### config.mk
export PLATFORM = ihp-sg13g2
export DESIGN_NAME = fetch_queue_unit
export DESIGN_NICKNAME = d
export VERILOG_FILES = /design/src/rtl/fetch_queue_unit_pkg.sv /design/src/rtl/sync_fifo_flush.sv /design/src/rtl/fetch_queue_unit.sv
export SDC_FILE = /design/constraint.sdc
export NUM_CORES = 1
export LEC_CHECK = 0
export BUFFER_PORTS_ARGS = -buffer_cell sg13g2_buf_2
export CORE_MARGIN = 20
export CORE_UTILIZATION = 59
export CTS_CLUSTER_SIZE = 7
export DETAILED_ROUTE_END_ITERATION = 6
export PLACE_DENSITY = 0.82
export SLEW_MARGIN = 20
export SYNTH_ARGS = -nofsm -noshare
export SYNTH_HDL_FRONTEND = slang
export SYNTH_SLANG_ARGS = --single-unit
export TNS_END_PERCENT = 50
### constraint.sdc
create_clock -name clock -period 1.7 [get_ports clock]
set_input_delay 0.17 -clock clock [delete_from_list [all_inputs] [get_ports clock]]
set_output_delay 0.17 -clock clock [all_outputs]
set_load 0.02 [all_outputs]
### src/rtl/fetch_queue_unit_pkg.sv
// Shared types and constants for the instruction-fetch queue.
package fetch_queue_unit_pkg;

  localparam logic [15:0] NOP_INSTR = 16'h0000;
  localparam logic [15:0] PC_STEP   = 16'd2;

  typedef struct packed {
    logic [15:0] ir;
    logic [15:0] pcplus2;
  } fq_entry_t;

endpackage

### src/rtl/sync_fifo_flush.sv
// In-order entry queue with single-cycle flush; head is read combinationally.
module sync_fifo_flush
  import fetch_queue_unit_pkg::*;
#(
  parameter int unsigned DEPTH = 4,
  localparam int unsigned PTR_W = $clog2(DEPTH),
  localparam int unsigned CNT_W = $clog2(DEPTH) + 1
) (
  input  logic             clock,
  input  logic             reset,
  input  logic             flush,
  input  logic             push,
  input  logic             pop,
  input  fq_entry_t        wdata,
  output fq_entry_t        rdata,
  output logic [CNT_W-1:0] count,
  output logic             full,
  output logic             empty
);

  fq_entry_t        mem [DEPTH];
  logic [PTR_W-1:0] rd_ptr;
  logic [PTR_W-1:0] wr_ptr;
  logic             do_pop;

  // Status flags and head read.
  always_comb begin
    full   = (count == CNT_W'(DEPTH));
    empty  = (count == '0);
    do_pop = pop && !empty;
    rdata  = mem[rd_ptr];
  end

  // Entry storage; flush or reset suppress the write.
  always_ff @(negedge clock) begin
    if (push && !flush && !reset) begin
      mem[wr_ptr] <= wdata;
    end
  end

  // Pointer and occupancy tracking; pointers wrap naturally (DEPTH is a power of two).
  always_ff @(negedge clock) begin
    if (reset || flush) begin
      rd_ptr <= '0;
      wr_ptr <= '0;
      count  <= '0;
    end else begin
      if (push) begin
        wr_ptr <= wr_ptr + 1'b1;
      end
      if (do_pop) begin
        rd_ptr <= rd_ptr + 1'b1;
      end
      case ({push, do_pop})
        2'b10:   count <= count + 1'b1;
        2'b01:   count <= count - 1'b1;
        default: count <= count;
      endcase
    end
  end

endmodule

### src/rtl/fetch_queue_unit.sv
// Instruction fetch: issues word fetches under a credit limit, queues responses
// with their PC+2, and flushes on branch redirect while dropping stale responses.
module fetch_queue_unit
  import fetch_queue_unit_pkg::*;
#(
  parameter int unsigned DEPTH           = 4,
  parameter int unsigned MAX_OUTSTANDING = 2,
  parameter logic [15:0] RESET_PC        = 16'h0000
) (
  input  logic        clock,
  input  logic        reset,
  input  logic        redirect,
  input  logic [15:0] redirect_target,
  input  logic        id_ready,
  output logic        imem_req,
  output logic [15:0] imem_addr,
  input  logic        imem_gnt,
  input  logic        imem_rvalid,
  input  logic [15:0] imem_rdata,
  output logic        ifid_valid,
  output logic [15:0] ifid_ir,
  output logic [15:0] ifid_pcplus2
);

  localparam int unsigned CNT_W = $clog2(DEPTH) + 1;
  localparam int unsigned OUT_W = $clog2(MAX_OUTSTANDING + 1);

  logic [15:0]      fetch_pc;
  logic [15:0]      resp_pc;
  logic [15:0]      target_pc;
  logic [OUT_W-1:0] outstanding;
  logic [OUT_W-1:0] outstanding_nxt;
  logic [OUT_W-1:0] drop_cnt;
  logic [CNT_W-1:0] q_count;
  logic             q_full;
  logic             q_empty;
  fq_entry_t        q_head;
  fq_entry_t        q_wdata;
  logic [31:0]      credit_used;
  logic             accept;
  logic             rsp_dec;
  logic             push;
  logic             pop;

  // Issue credit, handshake decode and queue control.
  always_comb begin
    credit_used = 32'(q_count) + 32'(outstanding) - 32'(drop_cnt);
    imem_req    = !reset && !redirect
                  && (32'(outstanding) < MAX_OUTSTANDING)
                  && (credit_used < DEPTH);
    imem_addr   = fetch_pc;
    accept      = imem_req && imem_gnt;
    // Responses with nothing outstanding (left over across reset) still count as data.
    rsp_dec     = imem_rvalid && (outstanding != '0);
    outstanding_nxt = outstanding;
    if (accept && !rsp_dec) begin
      outstanding_nxt = outstanding + 1'b1;
    end else if (!accept && rsp_dec) begin
      outstanding_nxt = outstanding - 1'b1;
    end
    push      = imem_rvalid && (drop_cnt == '0) && !redirect && !reset;
    pop       = !q_empty && id_ready && !redirect && !reset;
    q_wdata   = '{ir: imem_rdata, pcplus2: resp_pc + PC_STEP};
    target_pc = redirect_target & 16'hFFFE;
  end

  // Head presentation; nop and zero PC when nothing is queued.
  always_comb begin
    ifid_valid   = !q_empty;
    ifid_ir      = q_empty ? NOP_INSTR : q_head.ir;
    ifid_pcplus2 = q_empty ? 16'h0000  : q_head.pcplus2;
  end

  // PC, credit and drop-count state.
  always_ff @(negedge clock) begin
    if (reset) begin
      fetch_pc    <= RESET_PC;
      resp_pc     <= RESET_PC;
      outstanding <= '0;
      drop_cnt    <= '0;
    end else begin
      outstanding <= outstanding_nxt;
      if (redirect) begin
        // Everything still in flight after this edge is stale.
        fetch_pc <= target_pc;
        resp_pc  <= target_pc;
        drop_cnt <= outstanding_nxt;
      end else begin
        if (accept) begin
          fetch_pc <= fetch_pc + PC_STEP;
        end
        if (imem_rvalid) begin
          if (drop_cnt != '0) begin
            drop_cnt <= drop_cnt - 1'b1;
          end else begin
            resp_pc <= resp_pc + PC_STEP;
          end
        end
      end
    end
  end

  // The credit rule must never let a response land on a full queue.
  always_ff @(negedge clock) begin
    assert (!(push && q_full)) else $fatal(1, "fetch queue overflow");
  end

  sync_fifo_flush #(
    .DEPTH (DEPTH)
  ) u_queue (
    .clock (clock),
    .reset (reset),
    .flush (redirect),
    .push  (push),
    .pop   (pop),
    .wdata (q_wdata),
    .rdata (q_head),
    .count (q_count),
    .full  (q_full),
    .empty (q_empty)
  );

endmodule

# Word-level counts from Yosys, hierarchy flattened
# Memories as Yosys holds them, arrays and structs flattened. A register that Yosys moved wholly into a read port is not among the register bits.
# Index checks and enable logic that the tools add are counted.
[classes]
add_sub_neg = 11
n_lt_le_gt_ge = 2
n_eq_ne = 3
mux = 17
bitwise_logic = 1
reduce_logical = 34
[ops]
columns = ["cell", "n"]
rows = [
  ["$mux W16", 7],
  ["$add A16 B2 Y16 const B", 2],
  ["$lt A32 B3 Y1 const B", 1],
  ["$logic_and A1 B1 Y1", 16],
  ["$mux W2", 7],
  ["$reduce_bool A2 Y1", 6],
  ["$add A2 B1 Y2 const B", 3],
  ["$pmux W3 S2", 1],
  ["$reduce_and A2 Y1", 3],
  ["$logic_not A1 Y1", 5],
  ["$sub A4 B2 Y5", 1],
  ["$add A3 B2 Y4", 1],
  ["$sub A2 B1 Y2 const B", 2],
  ["$add A3 B1 Y3 const B", 1],
  ["$logic_not A3 Y1", 1],
  ["$sub A3 B1 Y3 const B", 1],
  ["$eq A2 B1 Y1 const B", 1],
  ["$eq A2 B2 Y1 const B", 1],
  ["$logic_not A2 Y1", 1],
  ["$lt A2 B2 Y1 const B", 1],
  ["$mux W1", 2],
  ["$ne A2 B2 Y1 const B", 1],
  ["$reduce_or A2 Y1", 1],
  ["$logic_or A1 B1 Y1", 1],
  ["$not A1 Y1", 1],
]
[totals]
ff_bits = 43
mem_bits_rw = 128
output_inout_bits = 50
n_memories = 1
[memory_table]
columns = ["name", "depth", "word_bits", "rd", "rd_clocked_by_memory_dff", "write_ports", "line", "source"]
rows = [
  ["u_queue.mem", 4, 32, 1, 1, 1, "sync_fifo_flush.sv:21", "fq_entry_t mem [DEPTH];"],
]

# Logic depth before layout (Yosys ltp)
# Gate-level depths: netlist of the first run.
[depth]
word_depth = 10
depth_mapped = 11

# Cells and area by module
# Synthesis of the first run repeated with hierarchy kept, for this count alone.
[unflattened]
hier_cells = 702
hier_area_um2 = 15661.7
[modules_own_cells]
columns = ["module", "n_inst", "cells_each", "area_per_inst_um2"]
rows = [
  ["sync_fifo_flush", 1, 366, 11013.4],
  ["fetch_queue_unit", 1, 336, 4648.3],
]

==> metrics.csv, run 1 <==
metric,value,unit
first-pass GRT wire length,59.7,mm
clk slew on worst S/H paths,30,ps
worst vdd ir,6.36,mV
Num CTS Buffers,49,
Well Taps,0,
die height,200,um
status,"complete, but fails checks",
pin count of the biggest net entering global routing,17,
crit path DAT,2390,ps
sequential standard cell area,8210,um2
placed cells,1075,
worst hold slack,285,ps
Hold Buf Count CTS,0,
root buffer cell,buf_8,
initial core utilization,61.3,%
clock buffer depth,3,
fin cells,1344,
pre-CTS setup slack,-509,ps
critical path endpoint category,output port,
crit path max fanout,3,
Most Frequent Cell on Critical Path,xnor2_1,
most common cell in the netlist,dfrbpq_1,
drt via density,6.57,
max-fanout violation count,1,
vias in the first global route,7775,
Core ar.,24800,um2
post-route setup slack,-863,ps
CP max stage delay,240,ps
violated checks,"fanout limit, setup timing",
growth of design area from synthesis to finish,46.6,%
Avg Synthesized Cell Area,20.2,um2
setup violators final,105,
post-DP HPWL,21.1,mm
Post-DP Area,18200,um2
Post-Syn Instances,752,
top cell type's share of synthesized area,53.9,%
Final Total Pwr,12.7,mW
LEAKAGE,415,nW
Detailed Routing Iterations Pass 1,5,
initial antenna violation count,0,
synthesized flop and latch total,167,
Final Cell Area,22200,um2
"area leader, netlist",dfrbpq_1,
Placer Congestion,0.533,
Die X,200,um
worst-skew pair later-pin latency,440,ps
"top cells by area, synth","dfrbpq_1, mux2_1, mux4_1",
clock sinks,167,
Max Slew Vio Count,0,
DRC,0,
RR Startpoint,drop_cnt[1],
Final Hold Viols,0,
startpoint types,flop,
"antenna viol nets, final",0,
synth unique cells,40,
PortBufs,84,
area occupied by multi-input gates,6480,um2
final WL,46.5,mm
Main synth FF type,dfrbpq_1,
Slew @ Worst Pin,311,ps
data required time of the critical path,1530,ps
max_slew headroom,87.6,%
kind of critical path,reg2out,
Syn Std Cell Area,15200,um2
CTS tree,done,
RSZ-0062 raised after global routing,true,
Hold Path Origin,u_queue.mem[1][9],
row cnt,41,
1st-iter DRT viols,1124,
CP Launch Point,drop_cnt[1],
Power Density,569,nW/um2
HP Class,reg2reg,
Routed WL per cell,34.6,um
reg2reg setup slack,-80,ps
layout cell share with drive strength beyond 1,22.1,%
filler instances,558,
max cap viols,0,
Syn. warnings,1,
# diodes,0,
crit path cell chain,xnor2_1 > xnor2_1 > a21o_2 > a21oi_2 > a221oi_1 > nor3_2 > buf_2,
Critical-path top delay cell,a221oi_1,
Worst Skew,46.2,ps
vias post-DR,8835,
GRT overflow,0,
synth cell count leaders,"dfrbpq_1, nand2_1, o21ai_1, mux2_1, nor2_1",
register area share after synthesis,53.9,%
I/O pins,88,
fin nets,1377,
Die Footprint,40200,um2
# H-tree levels,5,
GR Util All Layers,13.3,%
==> cell usage in the layout, fill, tap and decap left out, types with 3 or more instances in the layout <==
| cell | count |
|---|---|
| a21oi_1 | 37 |
| a21oi_2 | 14 |
| a221oi_1 | 3 |
| and2_1 | 11 |
| and2_2 | 23 |
| and3_1 | 4 |
| and4_1 | 3 |
| buf_1 | 98 |
| buf_16 | 28 |
| buf_2 | 59 |
| buf_4 | 19 |
| buf_8 | 106 |
| dfrbpq_1 | 149 |
| dfrbpq_2 | 18 |
| inv_1 | 186 |
| mux2_1 | 67 |
| mux4_1 | 31 |
| nand2_1 | 73 |
| nand2_2 | 5 |
| nand2b_1 | 9 |
| nand3_1 | 18 |
| nand3b_1 | 3 |
| nand4_1 | 7 |
| nor2_1 | 45 |
| nor2_2 | 10 |
| nor2b_1 | 5 |
| nor3_1 | 7 |
| nor4_1 | 4 |
| nor4_2 | 4 |
| o21ai_1 | 68 |
| tiehi | 167 |
| xnor2_1 | 29 |
| xor2_1 | 13 |
==> flip-flops by register name, indices dropped and copies added, names as in the netlist, named ones only <==
name and cells:
u_queue.rd_ptr 2, u_queue.count 3, u_queue.wr_ptr 2, imem_addr 15, outstanding 2, u_queue.mem 124, drop_cnt 2, resp_pc 15
==> what timing repair did <==
item                                    CTS  global route
pin swaps                                21            42
setup buffers                             5            43
endpoints found under the setup margin   73           123
resized for setup                        75            55
==> worst max-delay path: cells and delay by family, from the launching register on <==
family | cells | cell delay, ps
buffers and inverters | 1 | 110
xor gates and xnor gates | 2 | 280
AOI/OAI and AO/OA | 3 | 470
DFF | 1 | 200
and+or+nand+nor | 1 | 90
==> logic make-up (layout without fill, tap and decap cells) <==
family	Yosys count	in the layout	synth area share, %
compound gates	127	127	7.98
xor+xnor	42	42	4.02
buf+inv	74	499	4.65
flops	167	167	53.9
mux	98	98	15.8
other cells	2	169	0.0956
simple gates	242	242	13.6
==> path summary, 6_finish.rpt <==
check                                         end  depth (start not counted)
worst max-delay path                     imem_req                          7
worst min-delay path            u_queue.mem[1][9]                          2
worst max register to register      imem_addr[11]                         13
worst min register to register  u_queue.mem[1][9]                          2
==> per-stage QoR <==
| stage | setup TNS [ps] | util (%) |
|---|---|---|
| after detailed placement | -57910 | 73.4 |
| after global routing | -27680 | 89.8 |
| final | -24140 | 89.8 |
| after CTS | -20330 | 86.4 |
| after global placement | -53740 | 73.4 |
| after floorplan | -24120 | - |
==> layout make-up <==
cell class              count  area share (%)
multi-input cells         509            29.1
repair buffers            261            17.0
flip-flops and latches    167            36.9
clock buffers              49            6.76
clock inverters           174            4.26
tie cells                 169            5.51
inverters                  15           0.408
==> per-layer routing <==
layer   wire [um]  global-route usage (%)  up-vias
Metal5         91                       0        -
Metal4       6280                    1.12       15
Metal3      15200                    15.6      781
Metal2      24900                    39.6     4238
Metal1          -                       -     3801
==> power by group <==
part           internal (mW)  switching (mW)
sequential              5.80           0.196
clock                   3.13            2.38
combinational          0.607           0.547
(Power assumes the default switching activity.)
==> run 2, diff against run 1 <==
Settings changed: REMOVE_ABC_BUFFERS from default to 1.
==> run 2 against run 1 <==
Routed wire length is 9.0% higher. Power is 1.1% higher. Count of clock-buffer cells in the layout stayed put. Sequential cell count stayed put. Sequential power hardly changed. Combinational power hardly changed. Register-to-register slack worse by 50 ps. Critical endpoint unchanged. Critical path depth is 1 higher. Cell area is 0.95% lower. Non-clock buffer count is 4 lower. Die area stayed put. Worst setup slack worse by 4.6 ps. The run still ends with fanout limit, setup timing unresolved.
==> metrics.csv, run 2 (synthesized netlist as in run 1, its figures left out) <==
metric,value,unit
"antenna viol nets, final",0,
crit path max fanout,3,
DRC,0,
clock sinks,167,
initial core utilization,61.3,%
"leading cell types in the layout, fill and taps excluded","inv_1, tiehi, dfrbpq_1",
GR Util All Layers,14.1,%
worst-skew pair later-pin latency,430,ps
critical path endpoint category,output port,
"most common cell after layout, fill and taps aside",inv_1,
drt via density,6.89,
startpoint types,flop,
vias in the first global route,8117,
Max Slew Vio Count,0,
worst vdd ir,6.11,mV
clk slew on worst S/H paths,40,ps
row cnt,41,
max_slew headroom,85.1,%
vias post-DR,9228,
first-pass GRT wire length,62.9,mm
post-DP HPWL,21.0,mm
Placer Congestion,0.527,
PortBufs,84,
Die Footprint,40200,um2
die height,200,um
status,"complete, but fails checks",
crit path DAT,2400,ps
root buffer cell,buf_8,
# diodes,0,
Well Taps,0,
Routed WL per cell,37.8,um
max reg flops,124,
Final Total Pwr,12.8,mW
max-fanout violation count,1,
post-route setup slack,-867,ps
LEAKAGE,433,nW
fin nets,1373,
RSZ-0062 raised after global routing,true,
kind of critical path,reg2out,
max cap viols,0,
1st-iter DRT viols,1172,
GRT overflow,0,
most flop-heavy register,u_queue.mem,
pre-CTS setup slack,-460,ps
layout cell share with drive strength beyond 1,19.9,%
Die X,200,um
data required time of the critical path,1530,ps
HP Class,reg2reg,
clock buffer depth,3,
# H-tree levels,5,
pin count of the biggest net entering global routing,17,
growth of design area from synthesis to finish,45.2,%
violated checks,"fanout limit, setup timing",
setup violators final,86,
Worst Skew,45.2,ps
Core ar.,24800,um2
Final Hold Viols,0,
Num CTS Buffers,49,
Slew @ Worst Pin,374,ps
initial antenna violation count,0,
Detailed Routing Iterations Pass 1,5,
I/O pins,88,
final WL,50.6,mm
CTS tree,done,
Power Density,581,nW/um2
run 2: cell types whose count changed in the layout (fill, tap and decap cells not counted), moves of 2 or more:
cell    previous run  this run
buf_2             59        66
buf_4             19        16
buf_16            28        30
and2_2            23         9
and2_1            11        25
nor2_1            45        51
nor2_2            10         4
buf_8            106        95
run 2: what timing repair did:
action | 4_1_cts | 5_1_grt
setup endpoints to repair | 71 | 150
setup buffers | 30 | 30
resized for setup | 59 | 67
pin swaps | 16 | 20
hold buffers | 0 | 0
run 2: worst paths after layout:
path / from / to / slack (ps) / cells after the start
max: outstanding[1] / imem_req / -870 / 8
min: u_queue.mem[1][13] / u_queue.mem[1][13] / 290 / 2
max reg2reg: resp_pc[2] / u_queue.mem[2][13] / -130 / 6
min reg2reg: u_queue.mem[1][13] / u_queue.mem[1][13] / 290 / 2
run 2: area by class of cell:
class / instances / area, um2
clock buffers: 49 / 1500
clock inverters: 174 / 947
fillers: 529 / 2740
inverters: 15 / 85.3
multi-input cells: 509 / 6410
flip-flops and latches: 167 / 8210
tie cells: 169 / 1230
repair buffers: 257 / 3650
run 2: per-layer routing:
layer   GRT usage, %  vias up  routed length, um
Metal5             0        -                 47
Metal4          2.08       18               8650
Metal3          18.2      945              17900
Metal2          38.7     4480              24000
Metal1             -     3785                  -
run 2: stage by stage:
stage          hold WS [ps]  setup TNS, ps  cells  cell area, um2  util (%)
5_1_grt                 316         -27080   1340           22000      89.0
3_3_place_gp            270         -53890   1077           18100      73.1
4_1_cts                 290         -31760   1329           21400      86.4
6_report                289         -22450   1340           22000      89.0
2_1_floorplan           262        -257850    861           15800         -
3_5_place_dp            276         -58990   1077           18100      73.1
run 2: critical path: stages (launching register included):
cell	delay (ps)
dfrbpq_2	190
xnor2_1	100
xnor2_1	190
buf_1	140
nor2_2	60
nor4_2	140
a221oi_1	80
nor3_1	130
buf_2	140
run 2: where the power goes:
| part | internal [mW] | switching [mW] |
|---|---|---|
| sequential | 5.79 | 0.222 |
| combinational | 0.578 | 0.575 |
| clock | 3.13 | 2.50 |
| total | 9.50 | 3.30 |
==> run 3, diff against run 2 <==
Settings changed: SYNTH_HIERARCHICAL from default to 1.
==> run 3 against run 2 <==
The flow still finishes with violations (fanout limit, setup timing). Synthesized cell count down 6.8%. Combinational power down 33%. Area after synthesis up 3.1%. Cell area up 0.85%. Sequential power down 3%. Power down 5.2%. Via count down 13%. Critical endpoint unchanged.
==> metrics.csv, run 3 <==
metric,value,unit
most flop-heavy register,u_queue/mem,
violated checks,"fanout limit, setup timing",
final WL,43.3,mm
WL Metal4,4.19,mm
CP max stage delay,210,ps
RSZ-0062 raised after global routing,true,
Detailed Routing Iterations Pass 1,5,
Num CTS Buffers,49,
crit path cell chain,xnor2_1 > nand2_1 > a221oi_1 > a21oi_2 > nor2_1 > nor2b_1 > buf_2,
kind of critical path,reg2out,
max cap viols,0,
root buffer cell,buf_8,
post-DP HPWL,21.3,mm
Metal3 wire len,15.5,mm
max_slew headroom,85.9,%
HP Class,reg2reg,
Metal2 Routed Length,23.5,mm
Well Taps,0,
layout cell share with drive strength beyond 1,20.4,%
first-pass GRT wire length,57.4,mm
Die Footprint,41200,um2
worst hold slack,321,ps
Worst Skew,37.2,ps
initial core utilization,60.6,%
PortBufs,85,
fin nets,1311,
Max Slew Vio Count,0,
Critical-path top delay cell,a221oi_1,
Placer Congestion,0.540,
status,"complete, but fails checks",
"antenna viol nets, final",0,
Final Hold Viols,0,
drt via density,6.23,
Die X,203,um
initial antenna violation count,0,
clock sinks,171,
Core ar.,25800,um2
max-fanout violation count,1,
placed cells,1036,
area occupied by multi-input gates,6740,um2
# H-tree levels,5,
DRC,0,
row cnt,42,
die height,203,um
pin count of the biggest net entering global routing,17,
filler instances,724,
Power Density,546,nW/um2
worst-skew pair later-pin latency,420,ps
Post-DP Area,18600,um2
growth of design area from synthesis to finish,42.0,%
GRT overflow,0,
Avg Synthesized Cell Area,22.3,um2
setup TNS,-34490,ps
Hold Buf Count CTS,0,
Final Cell Area,22200,um2
critical path endpoint category,output port,
clk slew on worst S/H paths,30,ps
max reg flops,128,
"leading cell types in the layout, fill and taps excluded","inv_1, tiehi, dfrbpq_1",
data required time of the critical path,1530,ps
post-route setup slack,-737,ps
Post-Syn Instances,701,
setup violators final,180,
Final Util,86.0,%
1st-iter DRT viols,645,
crit path max fanout,3,
vias post-DR,7985,
I/O pins,88,
fin cells,1282,
Slew @ Worst Pin,354,ps
crit path DAT,2270,ps
reg2reg setup slack,20,ps
clock buffer depth,3,
startpoint types,flop,
# diodes,0,
sequential standard cell area,8410,um2
Routed WL per cell,33.8,um
"most common cell after layout, fill and taps aside",inv_1,
LEAKAGE,452,nW
Syn. warnings,4,
Syn Std Cell Area,15700,um2
vias in the first global route,7398,
CTS tree,done,
GR Util All Layers,12.2,%
worst vdd ir,8.84,mV
==> run 3: what timing repair did <==
action                     in CTS  in global routing
setup endpoints to repair     198                209
setup buffers                  12                 10
resized for setup              62                 51
pin swaps                      13                 19
==> run 3: final timing paths <==
| kind | start | cells past startpoint | to |
|---|---|---|---|
| setup / recovery | u_queue/count[1] | 7 | imem_req |
| hold / removal | u_queue/mem[3][20] | 1 | u_queue/mem[3][20] |
| setup reg to reg | u_queue/count[1] | 10 | imem_addr[3] |
| hold reg to reg | u_queue/mem[3][20] | 1 | u_queue/mem[3][20] |
==> run 3: per-stage QoR <==
step / worst slack (ps) / total power, mW
final: -737 / 12.1
after detailed placement: -566 / 6.95
after floorplan: -1950 / 6.73
after global placement: -565 / 6.93
after CTS: -660 / 11.7
after global routing: -819 / 12.5
==> run 3: per-layer routing <==
metal | GRT usage (%) | vias up | part of all wire, %
Metal2 | 33.8 | 3850 | 54
Metal4 | 0.820 | 6 | 9.7
Metal1 | - | 3633 | -
Metal3 | 16.3 | 496 | 36
Metal5 | 0 | - | 0.065
==> run 3: final cells by class <==
cell class	count	area share [%]
clock buffers	49	6.77
clock inverters	182	4.46
tie cells	176	5.75
inverters	17	0.441
repair buffers	226	14.4
flip-flops and latches	171	37.8
multi-input cells	461	30.3
==> run 3: critical path, delay by kind of cell (launching register included) <==
kind,cells,cell delay [ps]
DFF,1,200
xor gates and xnor gates,1,180
buffers and inverters,1,100
AOI/OAI and AO/OA,2,320
and+or+nand+nor,3,230
==> run 3: power breakdown <==
| part | internal (mW) | total, mW | switching, mW |
|---|---|---|---|
| combinational | 0.435 | 0.768 | 0.333 |
| sequential | 5.73 | 5.86 | 0.134 |
| clock | 3.14 | 5.50 | 2.36 |
